===== config.mk =====
export PLATFORM = asap7
export DESIGN_NAME = axis_rr_mux
export DESIGN_NICKNAME = d
export VERILOG_FILES = /design/src/rtl/axis_rr_mux.sv
export SDC_FILE = /design/constraint.sdc
export NUM_CORES = 1
export LEC_CHECK = 0
export BUFFER_PORTS_ARGS = -buffer_cell BUFx2_ASAP7_75t_R
export CORE_AREA = 1 1 13 12
export CORNER = WC
export CTS_CLUSTER_DIAMETER = 20
export DETAILED_ROUTE_END_ITERATION = 8
export DIE_AREA = 0 0 14 13
export GPL_ROUTABILITY_DRIVEN = 1
export PLACE_DENSITY = 0.86
export SLEW_MARGIN = 20
export SYNTH_ARGS = -nofsm -noshare
export SYNTH_HDL_FRONTEND = slang
export SYNTH_SLANG_ARGS = --single-unit

===== constraint.sdc =====
# times in ps, capacitances in fF
create_clock -name aclk -period 660 [get_ports aclk]
set_input_delay 132 -clock aclk [delete_from_list [all_inputs] [get_ports aclk]]
set_output_delay 132 -clock aclk [all_outputs]
set_load 2 [all_outputs]

===== src/rtl/axis_rr_mux.sv =====
// -----------------------------------------------------------------------------
// axis_rr_mux
//
// Merges NUM_CH AXI-Stream slave channels onto one master stream using
// round-robin arbitration. The master side has a registered output stage:
// a beat accepted on a slave port appears on the master port one cycle
// later. Under continuous m_tready the mux moves one beat per cycle. The
// source channel index of each master beat is placed on m_tid.
//
// Optional feature macro: AXIS_RR_MUX_TLAST_EN
//   When defined, the s_tlast and m_tlast ports exist. The arbiter stays
//   locked to one channel from the first beat of a packet until the tlast
//   beat of that packet is accepted.
//
// Parameters
//   DATA_WIDTH : tdata width per channel and on the master port
//   NUM_CH     : number of slave channels, legal range 2..16
//   ID_W       : width of m_tid (derived, $clog2(NUM_CH))
//
// Ports
//   aclk     in   clock, rising edge
//   aresetn  in   asynchronous active-low reset
//   s_tdata  in   channel i at [i*DATA_WIDTH +: DATA_WIDTH]
//   s_tvalid in   per-channel valid
//   s_tready out  per-channel ready; at most one bit set, held 0 during reset
//   s_tlast  in   per-channel end of packet (AXIS_RR_MUX_TLAST_EN only)
//   m_tdata  out  merged data
//   m_tvalid out  merged valid
//   m_tready in   downstream ready
//   m_tid    out  source channel index of m_tdata
//   m_tlast  out  merged end of packet (AXIS_RR_MUX_TLAST_EN only)
// -----------------------------------------------------------------------------
module axis_rr_mux #(
  parameter  int DATA_WIDTH = 32,
  parameter  int NUM_CH     = 4,
  localparam int ID_W       = $clog2(NUM_CH)
) (
  input  logic                         aclk,
  input  logic                         aresetn,
  input  logic [NUM_CH*DATA_WIDTH-1:0] s_tdata,
  input  logic [NUM_CH-1:0]            s_tvalid,
  output logic [NUM_CH-1:0]            s_tready,
`ifdef AXIS_RR_MUX_TLAST_EN
  input  logic [NUM_CH-1:0]            s_tlast,
  output logic                         m_tlast,
`endif
  output logic [DATA_WIDTH-1:0]        m_tdata,
  output logic                         m_tvalid,
  input  logic                         m_tready,
  output logic [ID_W-1:0]              m_tid
);

  logic [ID_W-1:0]   last_grant;
  logic              lock;
  logic              load;
  logic              found;
  logic [ID_W-1:0]   sel;
  logic [ID_W-1:0]   idx;
  logic [NUM_CH-1:0] grant;

  // The output register can take a new beat when it is empty or when its
  // current beat leaves this cycle.
  assign load = !m_tvalid || m_tready;

  // Arbitration. The search starts one past the previous winner, so the
  // previous winner has the lowest priority. While a packet is in progress
  // only the owning channel is considered; if that channel is idle the
  // output bubbles rather than letting another channel in.
  // NOTE: every signal assigned in this block gets a default first, so no
  // path through it can leave a value unassigned and infer a latch.
  always_comb begin
    found = 1'b0;
    sel   = '0;
    idx   = '0;
    if (lock) begin
      found = s_tvalid[last_grant];
      sel   = last_grant;
    end else begin
      for (int k = 1; k <= NUM_CH; k++) begin
        idx = ID_W'((int'(last_grant) + k) % NUM_CH);
        if (!found && s_tvalid[idx]) begin
          found = 1'b1;
          sel   = idx;
        end
      end
    end
  end

  assign grant    = found ? (NUM_CH'(1) << sel) : '0;
  // Ready is gated by aresetn directly: load is 1 during reset because
  // m_tvalid is cleared, so gating is needed to keep slaves from seeing
  // a handshake while the block is held in reset.
  assign s_tready = (aresetn && load) ? grant : '0;

  // Output stage and arbitration state.
  // NOTE: sequential state is updated with non-blocking assignments so that
  // every register samples values from before the clock edge.
  always_ff @(posedge aclk or negedge aresetn) begin
    if (!aresetn) begin
      m_tvalid   <= 1'b0;
      m_tdata    <= '0;
      m_tid      <= '0;
      last_grant <= ID_W'(NUM_CH - 1);
    end else if (load) begin
      if (found) begin
        m_tvalid   <= 1'b1;
        m_tdata    <= s_tdata[sel*DATA_WIDTH +: DATA_WIDTH];
        m_tid      <= sel;
        last_grant <= sel;
      end else begin
        // Nothing to send: drop valid, keep data/id as they were.
        m_tvalid <= 1'b0;
      end
    end
  end

`ifdef AXIS_RR_MUX_TLAST_EN
  // Packet lock: set by any accepted non-final beat, cleared by the final
  // beat. Once cleared the round-robin search resumes after the owner.
  always_ff @(posedge aclk or negedge aresetn) begin
    if (!aresetn) begin
      m_tlast <= 1'b0;
      lock    <= 1'b0;
    end else if (load && found) begin
      m_tlast <= s_tlast[sel];
      lock    <= !s_tlast[sel];
    end
  end
`else
  assign lock = 1'b0;
`endif

endmodule


Word-level counts from Yosys, hierarchy flattened
Index checks and enable logic that the tools add are counted.

Flip-flop bits (word level): 37. Latch bits: 0. Memory bits (writable): 0. ROM bits: 0. Bits of input ports: 135. Output and inout port bits: 39. Word-level logic and storage cells: 43. Memories: 0.

Add/subtract/negate cells: 4. Multiply operators: 0. Div/mod/pow operators: 0. Magnitude comparators: 4. Equal/unequal tests: 0. Shifts and indexed selects: 2. Mux-type cells: 19. Bitwise logic cells: 0. Reductions and logical operators: 10.

Operators by type and width (number): $shiftx A128 B8 Y32 (1); $lt A2 B3 Y1 const B (4); $mux W1 (9); $bmux W1 S2 (4); $mux W2 (4); $mux W4 (2); $add A2 B1 Y2 const B (2); $add A2 B2 Y2 const B (2); $logic_and A1 B1 Y1 (4); $logic_not A1 Y1 (4); $shl A1 B2 Y4 const A (1); $reduce_and A2 Y1 (1); $logic_or A1 B1 Y1 (1).

Depth between registers and ports, before layout
Gate-level depths: netlist (run 1).

Depth after elaboration: 16. Depth in mapped cells: 8. Gate-level depth less buffers: 5.

Worst setup path before layout (run 1)
OpenSTA, ideal clock, no wires.

Kind: input port to output port. Start: input port s_tvalid[3]. End: output port s_tready[0]. Data arrival time: 450.5 ps. Data required time: 528.0 ps. Setup slack: 77.5 ps. Stages: 7. Path buffers: 3. Cell sequence: BUFx3 -> AO21x1 -> BUFx3 -> AOI221x1 -> BUFx2 -> AND2x2 -> AND3x1.

Longest elaborated chain between the ends: 15. Elaborated cells on any way between the ends: 25. Classes of those cells: shift (1); mux (18); reduce/logical (6).

Ends and longest elaborated chain: start, declared (line 41) `input logic [NUM_CH-1:0] s_tvalid,`; $bmux W1 S2 (line 81) `if (!found && s_tvalid[idx]) begin`; $mux W1 (implied by the code) (line 81); $mux W1 (line 81); $logic_not A1 Y1 (line 81); $logic_and A1 B1 Y1 (line 81); $mux W1 (line 81); $logic_not A1 Y1 (line 81); $logic_and A1 B1 Y1 (line 81); $mux W1 (line 81); $logic_not A1 Y1 (line 81); $logic_and A1 B1 Y1 (line 81); $mux W2 (line 81); $shl A1 B2 Y4 (line 89) `assign grant = found ? (NUM_CH'(1) << sel) : '0;`; $mux W4 (*) (line 89); $mux W4 (*) (line 93) `assign s_tready = (aresetn && load) ? grant : '0;`; end, declared (line 42) `output logic [NUM_CH-1:0] s_tready,`.

Mark *: on every way between the ends. The rest lies on a longest branch, timed or not. The select of a mux whose other input is x is not followed.

Worst setup path in the final report (run 1)
Start: register last_grant[0]. End: output port s_tready[0].

Longest elaborated chain between the ends: 16. Elaborated cells on any way between the ends: 29. Classes of those cells: add/sub (4); shift (1); mux (18); reduce/logical (6).

Ends and longest elaborated chain: start, declared (line 53) `logic [ID_W-1:0] last_grant;`; start signal, assigned (line 103) `last_grant <= ID_W'(NUM_CH - 1);`; start signal, assigned (line 109) `last_grant <= sel;`; $add A2 B1 Y2 (line 80) `idx = ID_W'((int'(last_grant) + k) % NUM_CH);`; $bmux W1 S2 (line 81); $mux W1 (implied by the code) (line 81); $mux W1 (line 81); $logic_not A1 Y1 (line 81); $logic_and A1 B1 Y1 (line 81); $mux W1 (line 81); $logic_not A1 Y1 (line 81); $logic_and A1 B1 Y1 (line 81); $mux W1 (line 81); $logic_not A1 Y1 (line 81); $logic_and A1 B1 Y1 (line 81); $mux W2 (line 81); $shl A1 B2 Y4 (line 89); $mux W4 (*) (line 89); $mux W4 (*) (line 93).

Marks and branches as above.

==> results of run 1 <==
stage by stage:
step                setup slack, ps  instance area, sq um  util [%]  hold WS [ps]  power [W]
CTS                            7.31                  81.5      63.2          39.2   0.000287
global route                   1.16                  81.7      63.4          37.4   0.000298
detailed placement             70.9                  80.4      62.4          84.5   0.000247
floorplan                      77.5                  68.8         -          80.0   0.000210
global placement               82.9                  80.1      62.1          83.7   0.000244
finish                         21.5                  81.7      63.4          39.3   0.000288
final cells by class:
class                   instances  area, sq um  share of cell area [%]
well taps                      80         2.33                    2.86
multi-input cells             348         44.5                    54.4
inverters                      73         3.25                    3.98
repair buffers                199         14.9                    18.3
clock buffers                   8         1.06                    1.30
flip-flops and latches         37         14.0                    17.2
tie cells                      37         1.62                    1.98
logic make-up after synthesis:
family / after synthesis
simple gates: 205
buf+inv: 145
compound gates: 143
flops: 37
other cells: 1
worst max-delay path, delay by kind of cell (launching register included):
kind	cells	cell delay (ps)
buffers and inverters	2	151
AND/OR/NAND/NOR	2	91
AO/OA/AOI/OAI	1	65
flip-flops	1	116
worst paths after layout:
| path | from | end | cells after the start |
|---|---|---|---|
| worst min register to register | m_tid[1] | m_tid[1] | 1 |
| worst max register to register | last_grant[1] | m_tdata[9] | 7 |
| worst min-delay path | aresetn | last_grant[0] | 1 |
| min in group aclk | m_tid[1] | m_tid[1] | 1 |
| worst max-delay path | last_grant[0] | s_tready[0] | 5 |
| max in group asynchronous | aresetn | last_grant[1] | 2 |
flip-flops by register name, summed over array words and instances (netlist names):
register,flops
m_tvalid,1
m_tdata,32
m_tid,2
last_grant,2
layout by cell type (no fill, tap or decap), drive strengths merged:
| cell | n |
|---|---|
| AND2 | 66 |
| AND3 | 5 |
| AND4 | 64 |
| AO21 | 3 |
| AO22 | 1 |
| AO221 | 1 |
| AO222 | 32 |
| AO31 | 32 |
| AO32 | 1 |
| AOI21 | 3 |
| AOI221 | 33 |
| BUF | 207 |
| DFFASRHQN | 37 |
| INV | 73 |
| NAND2 | 3 |
| NOR2 | 32 |
| OA21 | 3 |
| OA211 | 32 |
| OAI21 | 2 |
| OR2 | 2 |
| OR3 | 1 |
| OR4 | 32 |
| TIEHI | 37 |
per-layer routing:
layer	track usage (%)	share of wire (%)
M2	25.7	34
M4	3.11	12
M6	0	0
M5	4.55	6.8
M3	21.7	47
M7	0	0
power groups by stage:
stage | Clock [W] | Combinational (W) | Sequential [W]
2_1_floorplan | 0 | 0.000130 | 0.0000797
3_3_place_gp | 0 | 0.000162 | 0.0000815
3_5_place_dp | 0 | 0.000165 | 0.0000818
4_1_cts | 0.0000406 | 0.000165 | 0.0000807
5_1_grt | 0.0000420 | 0.000175 | 0.0000810
6_report | 0.0000408 | 0.000167 | 0.0000799
timing repair:
item / in CTS / in global routing
setup endpoints to repair: 0 / 3
resized for setup: 0 / 2
setup buffers: 0 / 2
==> impl_metrics.csv, run 1 <==
group,metric,value,unit
sta,drv_slew,0,
sta,worst_pin_slew,238,ps
sta,finalSetupViolations,0,
sta,period_needed,639,ps
detailed_routing,route.m3.wl,810,microns
layout,fillCellCount,680,
die,rows,40,
die,die_y,13,microns
outcome,status,"finished clean",
logic_synthesis,ys_seq_elements,37,
worst_hold_path,hp-class,"input pin to async pin",
critical_path,rrSetupSlack,124,ps
logic_synthesis,syn_area,67.2,sq um
power,combPwrFrac,58.1,%
clocking,cts_htree_levels,2,
grt,grt_overflow,0,
power,leakage,816,nW
sta,relSlewSlack,25.6,%
detailed_routing,drt_first_iter_violations,187,
clocking,tritoncts,"done",
clocking,cts_num_sinks,37,
logic_synthesis,netlist_top_cells_area,"DFFASRHQNx1, AO31x2, AOI221x1, AND4x1, AND2x2",
sta,setup_tns,0,ps
die,die_w,14,microns
layout,synthToLayoutAreaGrowth,21.6,%
grt,grt_max_degree,70,
logic_synthesis,syn_inst,531,
sta,timing_hold_violations_final,0,
power,pwr-share-seq,27.7,%
logic_synthesis,synth_compound_area_share,37.3,%
die,coreArea,129,sq um
clocking,cts_hold_buffers,0,
grt,grt_pass1_vias,5656,
layout,nets,836,
clocking,cts_buffers,5,
logic_synthesis,yosys_warnings,1,
critical_path,cp-end-kind,"primary output",
grt,grt.total_usage,11.2,%
detailed_routing,wl_per_cell,2.21,microns
critical_path,required,528,ps
logic_synthesis,synth-simple-area-share,28.8,%
detailed_routing,wl,1730,microns
logic_synthesis,yosysMostFrequentCell,"INVx1",
logic_synthesis,synth_top_area_share,20.9,%
critical_path,worstSetupStartpointType,"flip-flop",
logic_synthesis,synth_top_area_cell,"DFFASRHQNx1",
clocking,clock_tree.root_cell,"BUFx4",
critical_path,path_class,"flip-flop to primary output",
place,dp_cells,772,
logic_synthesis,ys_types,26,
layout,antenna_cells,0,
power,p_clk_share,14.2,%
sta,fin_skew,5.05,ps
clocking,clkTransAtPathRegs,34,ps
logic_synthesis,yosysSeqAreaShare,20.9,%
grt,grt_pass1_wl,2680,microns
run,drv_cap,0,
clocking,clock_latency,80,ps
power,internal_power,0.000169,W
detailed_routing,wl_m4,213,microns
critical_path,cp_cell_sequence,"BUFx4 > AOI221x1 > AND2x2 > AND3x1 > BUFx2",
detailed_routing,first_pass_iters,4,
logic_synthesis,ys.flop_type,"DFFASRHQNx1",
die,pin_count,174,
place,place.port_buffers,173,
detailed_routing,drcViolationCount,0,
detailed_routing,vias_per_cell,7.86,
place,gp_congestion,0.598,
critical_path,path_max_fanout,50,
critical_path,arrival,507,ps
sta,rsz0062_at_grt,"false",
logic_synthesis,synthAdderAreaFrac,0,%
sta,min_period_over_period,96.7,%
sta,max_freq,1570,MHz
logic_synthesis,synth_comb_area_leader,"compound AO/OA/AOI/OAI gates",
critical_path,max_stage_delay,116,ps
detailed_routing,ant_nets,0,
power,p_sw,0.000118,W
detailed_routing,vias,6149,
critical_path,critPathSlowestCell,"BUFx4",
power,switching_share,40.9,%
die,initial_core_util,52.1,%
die,die_area,182,sq um
logic_synthesis,synthTopCellsByCount,"INVx1, AND2x2, AND4x1",
logic_synthesis,synth_xor_area_share,0,%
power,ir_drop,1.36,mV
logic_synthesis,async_flop_share,100,%
layout,finalNonFillerCells,782,
clocking,clk_path_buf_depth,2,
power,p_per_area,3530,nW/um^2
layout,final_layout_size_suffix_gt1_share,54.1,%
detailed_routing,m2_length,587,microns
place,hpwl,1350,microns
logic_synthesis,syn_avg_cell_area,0.127,sq um
No activity file was read; power rests on OpenSTA's default activity.
==> inputs of run 2 (changes only) <==
--- a/config.mk
+++ b/config.mk
@@ -5,12 +5,13 @@
 export SDC_FILE = /design/constraint.sdc
 export NUM_CORES = 1
 export LEC_CHECK = 0
+export ABC_AREA = 1
 export BUFFER_PORTS_ARGS = -buffer_cell BUFx2_ASAP7_75t_R
-export CORE_AREA = 1 1 13 12
+export CORE_AREA = 1 1 12.6 11.6
 export CORNER = WC
 export CTS_CLUSTER_DIAMETER = 20
 export DETAILED_ROUTE_END_ITERATION = 8
-export DIE_AREA = 0 0 14 13
+export DIE_AREA = 0 0 13.6 12.6
 export GPL_ROUTABILITY_DRIVEN = 1
 export PLACE_DENSITY = 0.86
 export SLEW_MARGIN = 20
==> run 2 against run 1 <==
Against the previous run: worst hold slack gained 24 ps; die area shrank 5.8%; global-route usage is essentially flat; first-iteration DRC count shrank 67%; sequential cell count is the same; the run now ends with negative setup slack unresolved; largest cell class unchanged; clock-buffer cell count shrank 1; register-to-register slack lost 100 ps; wire length shrank 9.1%; highest routed layer unchanged; area after synthesis shrank 9.4%; synthesized cell count shrank 11%; sequential share of layout area grew 1.3 points; final area shrank 7.1%.
==> impl_metrics.csv, run 2 <==
group,metric,value,unit
logic_synthesis,syn_area,60.9,sq um
logic_synthesis,synthTopCellsByCount,"INVx1, NAND2x1, OAI21x1",
critical_path,r2r_cells,15,
sta,rsz0062_at_grt,"true",
critical_path,required,528,ps
sta,setup_ws,-18.5,ps
grt,grt.total_usage,11.3,%
detailed_routing,ant_nets,0,
clocking,cts_num_sinks,37,
logic_synthesis,syn_avg_cell_area,0.129,sq um
critical_path,arrival,546,ps
grt,grt_pass1_wl,2520,microns
detailed_routing,drcViolationCount,0,
logic_synthesis,syn_inst,473,
critical_path,cp-end-kind,"primary output",
detailed_routing,vias,5218,
place,place.port_buffers,173,
clocking,tritoncts,"done",
die,rows,38,
detailed_routing,vias_per_cell,6.96,
sta,finalSetupViolations,4,
sta,worst_pin_slew,208,ps
sta,max_freq,1470,MHz
layout,antenna_cells,0,
critical_path,critPathSlowestCell,"DFFASRHQNx1",
critical_path,cp_cell_sequence,"BUFx6f > XOR2x2 > NAND2x1 > AND2x4 > NAND2x2 > NAND2x2 > AND2x4 > INVx1 > AND4x1 > BUFx3",
critical_path,regToRegStartpoint,"last_grant[0]",
clocking,cts_hold_buffers,0,
grt,grt_max_degree,66,
detailed_routing,wl_m4,231,microns
place,hpwl,1190,microns
die,coreArea,119,sq um
die,pin_count,174,
sta,holdWs,63.1,ps
sta,min_period_over_period,103,%
logic_synthesis,ys.flop_type,"DFFASRHQNx1",
clocking,clkTransAtPathRegs,36,ps
detailed_routing,route.m3.wl,742,microns
worst_hold_path,hp-class,"input pin to async pin",
logic_synthesis,ys_types,27,
detailed_routing,drt_first_iter_violations,62,
place,gp_congestion,0.588,
outcome,violations,"negative setup slack",
die,initial_core_util,51.4,%
outcome,status,"finished with violations",
clocking,cts_htree_levels,2,
layout,final_layout_size_suffix_gt1_share,34.9,%
critical_path,worstSetupStartpointType,"flip-flop",
die,die_area,171,sq um
critical_path,max_stage_delay,108,ps
place,place_ws,19.1,ps
logic_synthesis,synth_top_area_share,23.0,%
sta,relSlewSlack,35.0,%
logic_synthesis,ys_seq_elements,37,
clocking,clock_tree.root_cell,"BUFx4",
grt,grt_pass1_vias,5278,
sta,period_needed,678,ps
logic_synthesis,synth_top_area_cell,"DFFASRHQNx1",
die,die_y,12.6,microns
layout,synthToLayoutAreaGrowth,24.6,%
detailed_routing,wl,1570,microns
clocking,cts_buffers,5,
layout,fillCellCount,574,
die,die_w,13.6,microns
sta,fin_skew,5.29,ps
grt,grt_overflow,0,
clocking,clk_path_buf_depth,2,
logic_synthesis,yosys_warnings,1,
layout,nets,808,
critical_path,r2r-end,"m_tdata[12]",
layout,top_register,"m_tdata",
detailed_routing,m2_length,498,microns
layout,most-common-layout-cells,"BUFx2, INVx1, NAND2x1",
sta,setup_tns,-48.9,ps
detailed_routing,wl_per_cell,2.09,microns
layout,largest_reg_flops,32,
logic_synthesis,yosysSeqAreaShare,23.0,%
logic_synthesis,async_flop_share,100,%
critical_path,path_max_fanout,7,
critical_path,path_class,"flip-flop to primary output",
layout,top_regs,"m_tdata x32, last_grant x2, m_tid x2",
layout,final_common_cell,"BUFx2",
detailed_routing,first_pass_iters,3,
logic_synthesis,netlist_top_cells_area,"DFFASRHQNx1, AOI211x1, OAI21x1, AOI21x1, NAND2x1",
sta,timing_hold_violations_final,0,
run,drv_cap,0,
sta,drv_slew,0,
critical_path,rrSetupSlack,19,ps
clocking,clock_latency,82,ps
run 2: cell types whose count changed in the layout (fill, tap and decap cells not counted), sizes merged, moves of 63 or more:
| cell | change |
|---|---|
| AND2 | -63 |
| AND4 | -63 |
| AOI21 | +63 |
| AOI211 | +64 |
| NAND2 | +81 |
| OAI21 | +67 |
run 2: cell type report:
class	instances	area, sq um	share of cell area, %
repair buffers	200	15.4	20.3
tie cells	37	1.62	2.13
inverters	81	3.72	4.90
well taps	76	2.22	2.92
multi-input cells	311	38.0	50.1
flip-flops and latches	37	14.0	18.5
clock buffers	7	0.758	0.999
clock inverters	1	0.0729	0.0961
run 2: cells by family (layout without fill, tap and decap cells):
family | after synthesis | in the layout | share of synthesized area, %
other | 1 | 37 | 0.0718
flip-flops | 37 | 37 | 23.0
AND/OR/NAND/NOR | 103 | 103 | 16.2
AO/OA/AOI/OAI | 207 | 207 | 45.5
buffers and inverters | 124 | 289 | 14.8
XOR/XNOR | 1 | 1 | 0.263
run 2: per-layer routing:
| metal | track usage [%] | part of all wire (%) | up-vias |
|---|---|---|---|
| M5 | 4.53 | 6.4 | 0 |
| M7 | 0 | 0 | - |
| M4 | 4.54 | 15 | 108 |
| M6 | 0 | 0 | 0 |
| M3 | 21.5 | 47 | 442 |
| M2 | 24.8 | 32 | 2731 |
| M1 | - | - | 1937 |
run 2: repair_timing:
item / in CTS / in global routing
cloned: 1 / 0
setup buffers: 7 / 4
pin swaps: 9 / 12
resized for setup: 11 / 10
endpoints found under the setup margin: 4 / 17
run 2: per-stage QoR:
stage	cells	util (%)	cell area [sq um]
after floorplan	509	-	62.5
after global placement	730	62.0	73.5
after detailed placement	730	62.0	73.5
after CTS	746	63.4	75.1
after global routing	750	64.0	75.9
final	750	64.0	75.9
run 2: how the worst max path moves through the flow:
stage / cells after the start / endpoint / from / slack (ps)
6_report: 10 / s_tready[0] / last_grant[0] / -18
5_1_grt: 13 / s_tready[3] / last_grant[0] / -36
4_1_cts: 13 / s_tready[3] / last_grant[0] / -14
3_5_place_dp: 13 / m_tdata[14] / s_tvalid[1] / 19
3_3_place_gp: 13 / m_tdata[9] / s_tvalid[1] / 33
2_1_floorplan: 13 / s_tready[0] / last_grant[0] / 61
run 2: critical path: cells and delay by family, from the launching register on:
family                    cells  cell delay (ps)
buffers and inverters         3               97
xor gates and xnor gates      1               62
DFF                           1              108
and+or+nand+nor               6              194
Power of run 2 is left out: the tool's default activity adds up to more than one toggle a clock period on the data nets, which glitch-free logic cannot reach.
